File: config.mk
export PLATFORM = asap7
export DESIGN_NAME = seq_divider_8by4
export DESIGN_NICKNAME = d
export VERILOG_FILES = /design/src/rtl/seq_divider_8by4.sv
export SDC_FILE = /design/constraint.sdc
export NUM_CORES = 1
export LEC_CHECK = 0
export ABC_AREA = 1
export BUFFER_PORTS_ARGS = -buffer_cell BUFx2_ASAP7_75t_R
export CAP_MARGIN = 20
export CORE_UTILIZATION = 40
export CORNER = TC
export DETAILED_ROUTE_END_ITERATION = 7
export PLACE_DENSITY = 0.57
export SLEW_MARGIN = 20
export SYNTH_ARGS = -nofsm -noshare
export SYNTH_HDL_FRONTEND = slang
export SYNTH_SLANG_ARGS = --single-unit
File: constraint.sdc
# times in ps, capacitances in fF
create_clock -name clk -period 540 [get_ports clk]
set_input_delay 0 -clock clk [delete_from_list [all_inputs] [get_ports clk]]
set_output_delay 0 -clock clk [all_outputs]
set_load 5 [all_outputs]
File: src/rtl/seq_divider_8by4.sv
// Sequential 8-by-4 unsigned restoring divider: one quotient bit per clock, MSB first.
// A zero divisor skips the iteration and reports all-ones quotient/remainder with dbz set.
module seq_divider_8by4 (
    input  logic       clk,
    input  logic       rst,
    input  logic       start,
    input  logic [7:0] dividend,
    input  logic [3:0] divisor,
    output logic [7:0] quotient,
    output logic [3:0] remainder,
    output logic       busy,
    output logic       done,
    output logic       dbz
);

    typedef enum logic [1:0] {
        IDLE = 2'd0,
        CALC = 2'd1,
        DONE = 2'd2
    } state_t;

    state_t     state;
    state_t     state_nxt;

    logic [7:0] dvd_q;
    logic [3:0] dsr_q;
    logic [4:0] prem;
    logic [3:0] cnt;
    logic       zdiv;
    logic       accept;
    logic       last_iter;
    logic [5:0] stp;

    // One restoring step: {quotient bit, next partial remainder}.
    function automatic logic [5:0] div_step(input logic [4:0] pr,
                                            input logic       bitin,
                                            input logic [3:0] d);
        logic [5:0] sh;
        logic       qb;
        logic [4:0] nr;
        sh = {pr, bitin};
        qb = (sh >= {2'b00, d});
        nr = qb ? (sh[4:0] - {1'b0, d}) : sh[4:0];
        return {qb, nr};
    endfunction

    // The cycle carrying a done pulse is not an accepting cycle, which is
    // what spaces back-to-back zero-divisor requests three cycles apart.
    assign accept    = (state == IDLE) && start && !done;
    assign last_iter = (cnt == 4'd1);
    assign stp       = div_step(prem, dvd_q[7], dsr_q);
    assign busy      = (state == CALC);

    always_ff @(posedge clk or posedge rst) begin
        if (rst) begin
            state <= IDLE;
        end else begin
            state <= state_nxt;
        end
    end

    always_comb begin
        state_nxt = state;
        case (state)
            IDLE: begin
                if (accept) begin
                    state_nxt = (divisor != 4'd0) ? CALC : DONE;
                end
            end
            CALC: begin
                if (last_iter) begin
                    state_nxt = DONE;
                end
            end
            DONE:    state_nxt = IDLE;
            default: state_nxt = IDLE;
        endcase
    end

    // dvd_q doubles as the quotient collector: dividend bits shift out the
    // top while quotient bits shift in at the bottom.
    always_ff @(posedge clk or posedge rst) begin
        if (rst) begin
            dvd_q     <= 8'h00;
            dsr_q     <= 4'h0;
            prem      <= 5'h00;
            cnt       <= 4'h0;
            zdiv      <= 1'b0;
            quotient  <= 8'h00;
            remainder <= 4'h0;
            dbz       <= 1'b0;
            done      <= 1'b0;
        end else begin
            done <= 1'b0;
            case (state)
                IDLE: begin
                    if (accept) begin
                        dvd_q <= dividend;
                        dsr_q <= divisor;
                        prem  <= 5'h00;
                        cnt   <= 4'd8;
                        zdiv  <= (divisor == 4'd0);
                    end
                end
                CALC: begin
                    prem  <= stp[4:0];
                    dvd_q <= {dvd_q[6:0], stp[5]};
                    cnt   <= cnt - 4'd1;
                    if (last_iter) begin
                        quotient  <= {dvd_q[6:0], stp[5]};
                        remainder <= stp[3:0];
                        dbz       <= 1'b0;
                        done      <= 1'b1;
                    end
                end
                DONE: begin
                    if (zdiv) begin
                        quotient  <= 8'hFF;
                        remainder <= 4'hF;
                        dbz       <= 1'b1;
                        done      <= 1'b1;
                        zdiv      <= 1'b0;
                    end
                end
                default: ;
            endcase
        end
    end

endmodule
# Word level (Yosys, flattened, before mapping)
# Cells that the tools add are included.
[totals] word_cells=58 reg_bits=38 out_inout_bits=15 in_bits=15
[op_classes] order_cmp=1 n_eq_ne=6 n_reduce_logical=14 mux=25 n_addsub=2
[op_table] cell="one-hot mux 8 bit (2 select lines)" n=2
[op_table] cell="two-way mux 8 bit" n=3
[op_table] cell="one-hot mux 4 bit (2 select lines)" n=2
[op_table] cell="two-way mux 4 bit" n=3
[op_table] cell="two-way mux 5 bit" n=2
[op_table] cell="one-hot mux 5 bit (2 select lines)" n=1
[op_table] cell="AND reduction 2 bit" n=4
[op_table] cell=">= comparator 6 x 4 -> 1 bit" n=1
[op_table] cell="two-way mux 2 bit" n=3
[op_table] cell="one-hot mux 1 bit (2 select lines)" n=3
[op_table] cell="nonzero test 2 bit" n=3
[op_table] cell="two-way mux 1 bit" n=5
[op_table] cell="subtractor 5 x 4 -> 5 bit" n=1
[op_table] cell="equality test 4 x 1 -> 1 bit, second input constant" n=1
[op_table] cell="zero test 4 bit" n=1
[op_table] cell="!= test 2 bit, second input constant" n=2
[op_table] cell="one-hot mux 2 bit (2 select lines)" n=1
[op_table] cell="nonzero test 4 bit" n=1
[op_table] cell="subtractor 4 x 1 -> 4 bit, second input constant" n=1
[op_table] cell="AND reduction 3 bit" n=1
[op_table] cell="equality test 2 x 1 -> 1 bit, second input constant" n=1
[op_table] cell="equality test 2 bit, second input constant" n=1
[op_table] cell="logical AND 1 bit" n=2
[op_table] cell="zero test 2 bit" n=1
[op_table] cell="other kinds (2)" n=2

# Depth between registers and ports, before layout
[depth] word_depth=5 depth_mapped=7 mapped_depth_nobuf=7

# Least setup slack after synthesis
# No wires, ideal clock.
[synth_timing] path_type="reg2reg" from="register dvd_q[7]" to="register quotient[0]" setup_time_ps=19.0 path_buffers=0 required_time_ps=521.0 stages_incl_launch_ff=8 t_arrival_ps=248.5 slack_ps=272.5 period_less_slack_ps=267.5 path_cell_list="DFFASRHQNx1 -> INVx1 -> NOR2x1 -> FAx1 -> NAND3x2 -> AND2x4 -> NAND2x1 -> OA21x2"
[synth_via] elab_chain_cells=3
[synth_rtl] item="start, declared" line="25" rtl="logic [7:0] dvd_q;"
[synth_rtl] item="start signal, assigned" line="98" rtl="dvd_q <= dividend;"
[synth_rtl] item="start signal, assigned" line="107" rtl="dvd_q <= {dvd_q[6:0], stp[5]};"
[synth_rtl] item=">= comparator 6 x 4 -> 1 bit" line="42" rtl="qb = (sh >= {2'b00, d});"
[synth_rtl] item="two-way mux 8 bit" line="109" rtl="if (last_iter) begin"
[synth_rtl] item="one-hot mux 8 bit (2 select lines)" line="95" rtl="case (state)"
[synth_rtl] item="end signal, assigned" line="110" rtl="quotient <= {dvd_q[6:0], stp[5]};"
[synth_rtl] item="end, declared" line="9" rtl="output logic [7:0] quotient,"
# No other way between the ends. The select of a mux whose other input is x is not followed.
# A chain may end at the register's enable or synchronous reset.

# Worst setup path after layout
[layout_timing] from="register done" to="register state[1]"
[layout_via] elab_chain_cells=4
[layout_rtl] item="start, declared" line="12" rtl="output logic done,"
[layout_rtl] item="start signal, assigned" line="92" rtl="done <= 1'b0;"
[layout_rtl] item="start signal, assigned" line="94" rtl="done <= 1'b0;"
[layout_rtl] item="start signal, assigned" line="113" rtl="done <= 1'b1;"
[layout_rtl] item="zero test 1 bit" line="49" rtl="assign accept = (state == IDLE) && start && !done;"
[layout_rtl] item="logical AND 1 bit" line="49"
[layout_rtl] item="!= test 2 bit (no source line)"
[layout_rtl] item="AND reduction 2 bit (no source line)"
[layout_rtl] item="end signal, assigned" line="58" rtl="state <= state_nxt;"
[layout_rtl] item="end, declared" line="22" rtl="state_t state;"
# No other way between the ends.

==> out/qor.tcl <==
set qor(status) {finished, final reports clean}
set qor(power_switching_share_pct) 46.3
set qor(cts_post_setup_buffers_inserted) 0
set qor(synthFlopType) {DFFASRHQNx1}
set qor(ys_seq_elements) 38
set qor(max-vdd-ir-drop_mv) 3.43
set qor(clock_sink_count) 38
set qor(drt-pass1-iter-count) 3
set qor(tightest_slew_ps) 151
set qor(switchingPower_mw) 0.253
set qor(crit_fanout) 15
set qor(number_of_max_slew_violations_in_the_final_report) 0
set qor(post-synth-top-area-fraction_pct) 47.6
set qor(synthDistinctLibCells) 34
set qor(drive_gt1_share_pct) 32.5
set qor(layout-area-overhead-vs-synth_pct) 26.6
set qor(synth_sequential_area_ratio_pct) 47.6
set qor(power.density_nw_per_um2) 14200
set qor(clk-insertion-delay-late_ps) 53
set qor(seq_power_share_pct) 31.2
set qor(core_region_area_sq_um) 72.3
set qor(cts_max_path_buffers) 2
set qor(via_count_of_the_first_global_routing_pass) 2061
set qor(clkSlewWorstSetupHoldPaths_ps) 34
set qor(ys_async_rst_share_pct) 100
set qor(final_min_period_over_clock_period_pct) 54.4
set qor(worst-r2r-cell-count) 4
set qor(cellInternalPower_mw) 0.293
set qor(fin_util_pct) 53.0
set qor(m2Wirelength_um) 212
set qor(routed-wl-m3_um) 285
set qor(htree_levels) 2
set qor(synth_top_cell_by_area) {DFFASRHQNx1}
set qor(crit_type) {reg -> reg}
set qor(gpl.final_weighted_congestion) 0.532
set qor(synth_area_sq_um) 30.3
set qor(timing.final.hold_violations) 0
set qor(holdCritPathClass) {in -> reg}
set qor(fp.dieW_um) 10.7
set qor(critPathCapture) {state[1]$_DFFE_PP0P_}
set qor(postSynthAreaPerCell_sq_um) 0.147
set qor(grt.total_usage_pct) 6.60
set qor(cts_root_buffer) {BUFx2}
set qor(power.share.clock_pct) 9.4
set qor(critical_path.cell_chain) {NAND2x1 -> AO21x1 -> INVx1 -> OA211x2}
set qor(detail_route.wl_per_cell_um) 1.50
set qor(drc_errors) 0
set qor(setup_tns_ps) 0
set qor(worstPathRequired_ps) 590
set qor(detail_route.iter0.violations) 10
set qor(critical_path.endpoint_type) {flop}
set qor(reg2reg_to) {state[1]$_DFFE_PP0P_}
set qor(crit_path_launch) {done$_DFF_PP0_}
set qor(port-buffer-count) 29
set qor(final_antenna_net_count) 0
set qor(route.m4.wl_um) 36
set qor(max_stage_delay_ps) 82
set qor(numCtsBuffers) 5
set qor(row_count) 31
set qor(post_synth_main_area_contributors) {DFFASRHQNx1 48%, AOI21x1 6.9%, INVx1 5.5%}
set qor(most_frequent_cells_after_synthesis) {38 x DFFASRHQNx1, 38 x INVx1, 18 x AOI21x1, 18 x NAND2x1, 14 x NOR2x1}
set qor(post_cts_resized) 0
set qor(rsz_0062_raised_after_global_routing) {no}
set qor(finalSetupViolations) 0
set qor(setup.reg_to_reg.worst_slack_ps) 246
set qor(detail_route.vias_per_cell) 5.64
set qor(layout.nets) 323
set qor(die_area_sq_um) 114
set qor(min_period_ps) 294
set qor(cts_tree) {built}
set qor(cts_hold_buffers) 32
set qor(antennaDiodeCount) 0
set qor(drv.max_cap_violation_count) 0
set qor(grt_overflow) 0
set qor(dpl_worst_slack_ps) 250
set qor(critPathSlowestCell) {AO21x1}
set qor(post_layout_worst_setup_margin_ps) 246
set qor(routed_wl_um) 555
set qor(highest-signal-layer) {M5}
set qor(leakage_power_of_the_design_nw) 25.3
set qor(floorplan.initialDensity_pct) 41.9
set qor(die_h_um) 10.7
set qor(yosys_warnings) 1
set qor(slew-limit-headroom_pct) 52.9
set qor(synthCells) 206
set qor(route.vias.total) 2086
set qor(top_level_ports) 30
set qor(clock_skew_ps) 6.02
set qor(combinationalPowerShare_pct) 59.3
set qor(cp.arrival_ps) 343
set qor(startpoint_type) {flop}
set qor(ff_latch_area_sq_um) 14.4
set qor(timing.fmax_mhz) 3410
set qor(pin_count_of_the_biggest_net_entering_global_routing) 39
set qor(fill_cell_count) 396
set qor(grt_first_pass_wirelength_um) 954
set qor(detailedPlacementHpwl_um) 411
set qor(rr_startpoint) {done$_DFF_PP0_}
set qor(multi_input_area_sq_um) 13.2
## area by class of cell
type | instances | share of cell area (%)
multi-input combinational | 120 | 34.3
clock buffer | 8 | 2.13
sequential | 38 | 37.6
tap | 62 | 4.72
timing repair buffer | 62 | 11.8
tie | 38 | 4.34
inverter | 42 | 5.06
## flip-flops by register name, summed over array words and instances, names as in the netlist
name	cells
dbz	1
cnt	4
done	1
remainder	4
state	2
dsr_q	4
zdiv	1
dvd_q	8
quotient	8
prem	5
## critical path: cells and delay by family (launching register included)
kind            cells  cell delay, ps
flops               1              74
simple gates        1              28
compound gates      2             139
buf+inv             1              51
## how the worst min path moves through the flow
stage,startpoint,end,depth (start not counted)
finish,dividend[0],dvd_q[0]$_DFFE_PP0P_,6
global route,dividend[0],dvd_q[0]$_DFFE_PP0P_,6
CTS,dividend[0],dvd_q[0]$_DFFE_PP0P_,6
detailed placement,dividend[0],dvd_q[0]$_DFFE_PP0P_,3
global placement,dividend[0],dvd_q[0]$_DFFE_PP0P_,3
floorplan,dividend[0],dvd_q[0]$_DFFE_PP0P_,2
## metal layers
layer,track usage (%),vias to the layer above
M5,2.25,0
M7,0,-
M6,0,0
M2,14.2,1148
M1,-,821
M4,1.98,23
M3,13.7,94
## power groups by stage
stage	clock [mW]	sequential [mW]	combinational, mW
floorplan	0	0.167	0.288
finish	0.0514	0.170	0.324
global route	0.0548	0.174	0.342
CTS	0.0529	0.171	0.326
detailed placement	0	0.173	0.314
global placement	0	0.173	0.315
## metrics by stage
stage | hold WS (ps) | area (sq um) | power (mW) | cells
6_report | 10.1 | 38.3 | 0.546 | 370
5_1_grt | 7.93 | 38.3 | 0.570 | 370
4_1_cts | 7.23 | 38.3 | 0.550 | 370
3_5_place_dp | 24.0 | 35.2 | 0.488 | 330
3_3_place_gp | 24.1 | 35.2 | 0.488 | 330
2_1_floorplan | 4.82 | 31.9 | 0.455 | 243
## cells by family after synthesis
logic type               synth area share [%]
flip-flops                               47.6
other                                   0.145
buffers and inverters                    8.77
AO/OA/AOI/OAI                            22.4
XOR/XNOR                                 3.23
adder cells (fa/ha/maj)                 0.674
AND/OR/NAND/NOR                          17.1
## cell usage in the layout (no fill, tap or decap), types with 6 or more instances in the layout
cell type,synthesis,layout
AOI21x1,18,18
OA21x2,9,9
AND3x1,6,6
AO32x1,6,6
OAI21x1,7,7
INVx1,38,38
AO21x1,13,13
BUFx2,1,67
TIEHIx1,1,38
DFFASRHQNx1,38,38
NAND2x1,18,18
NOR2x1,14,14
No activity file was read; power rests on OpenSTA's default activity.
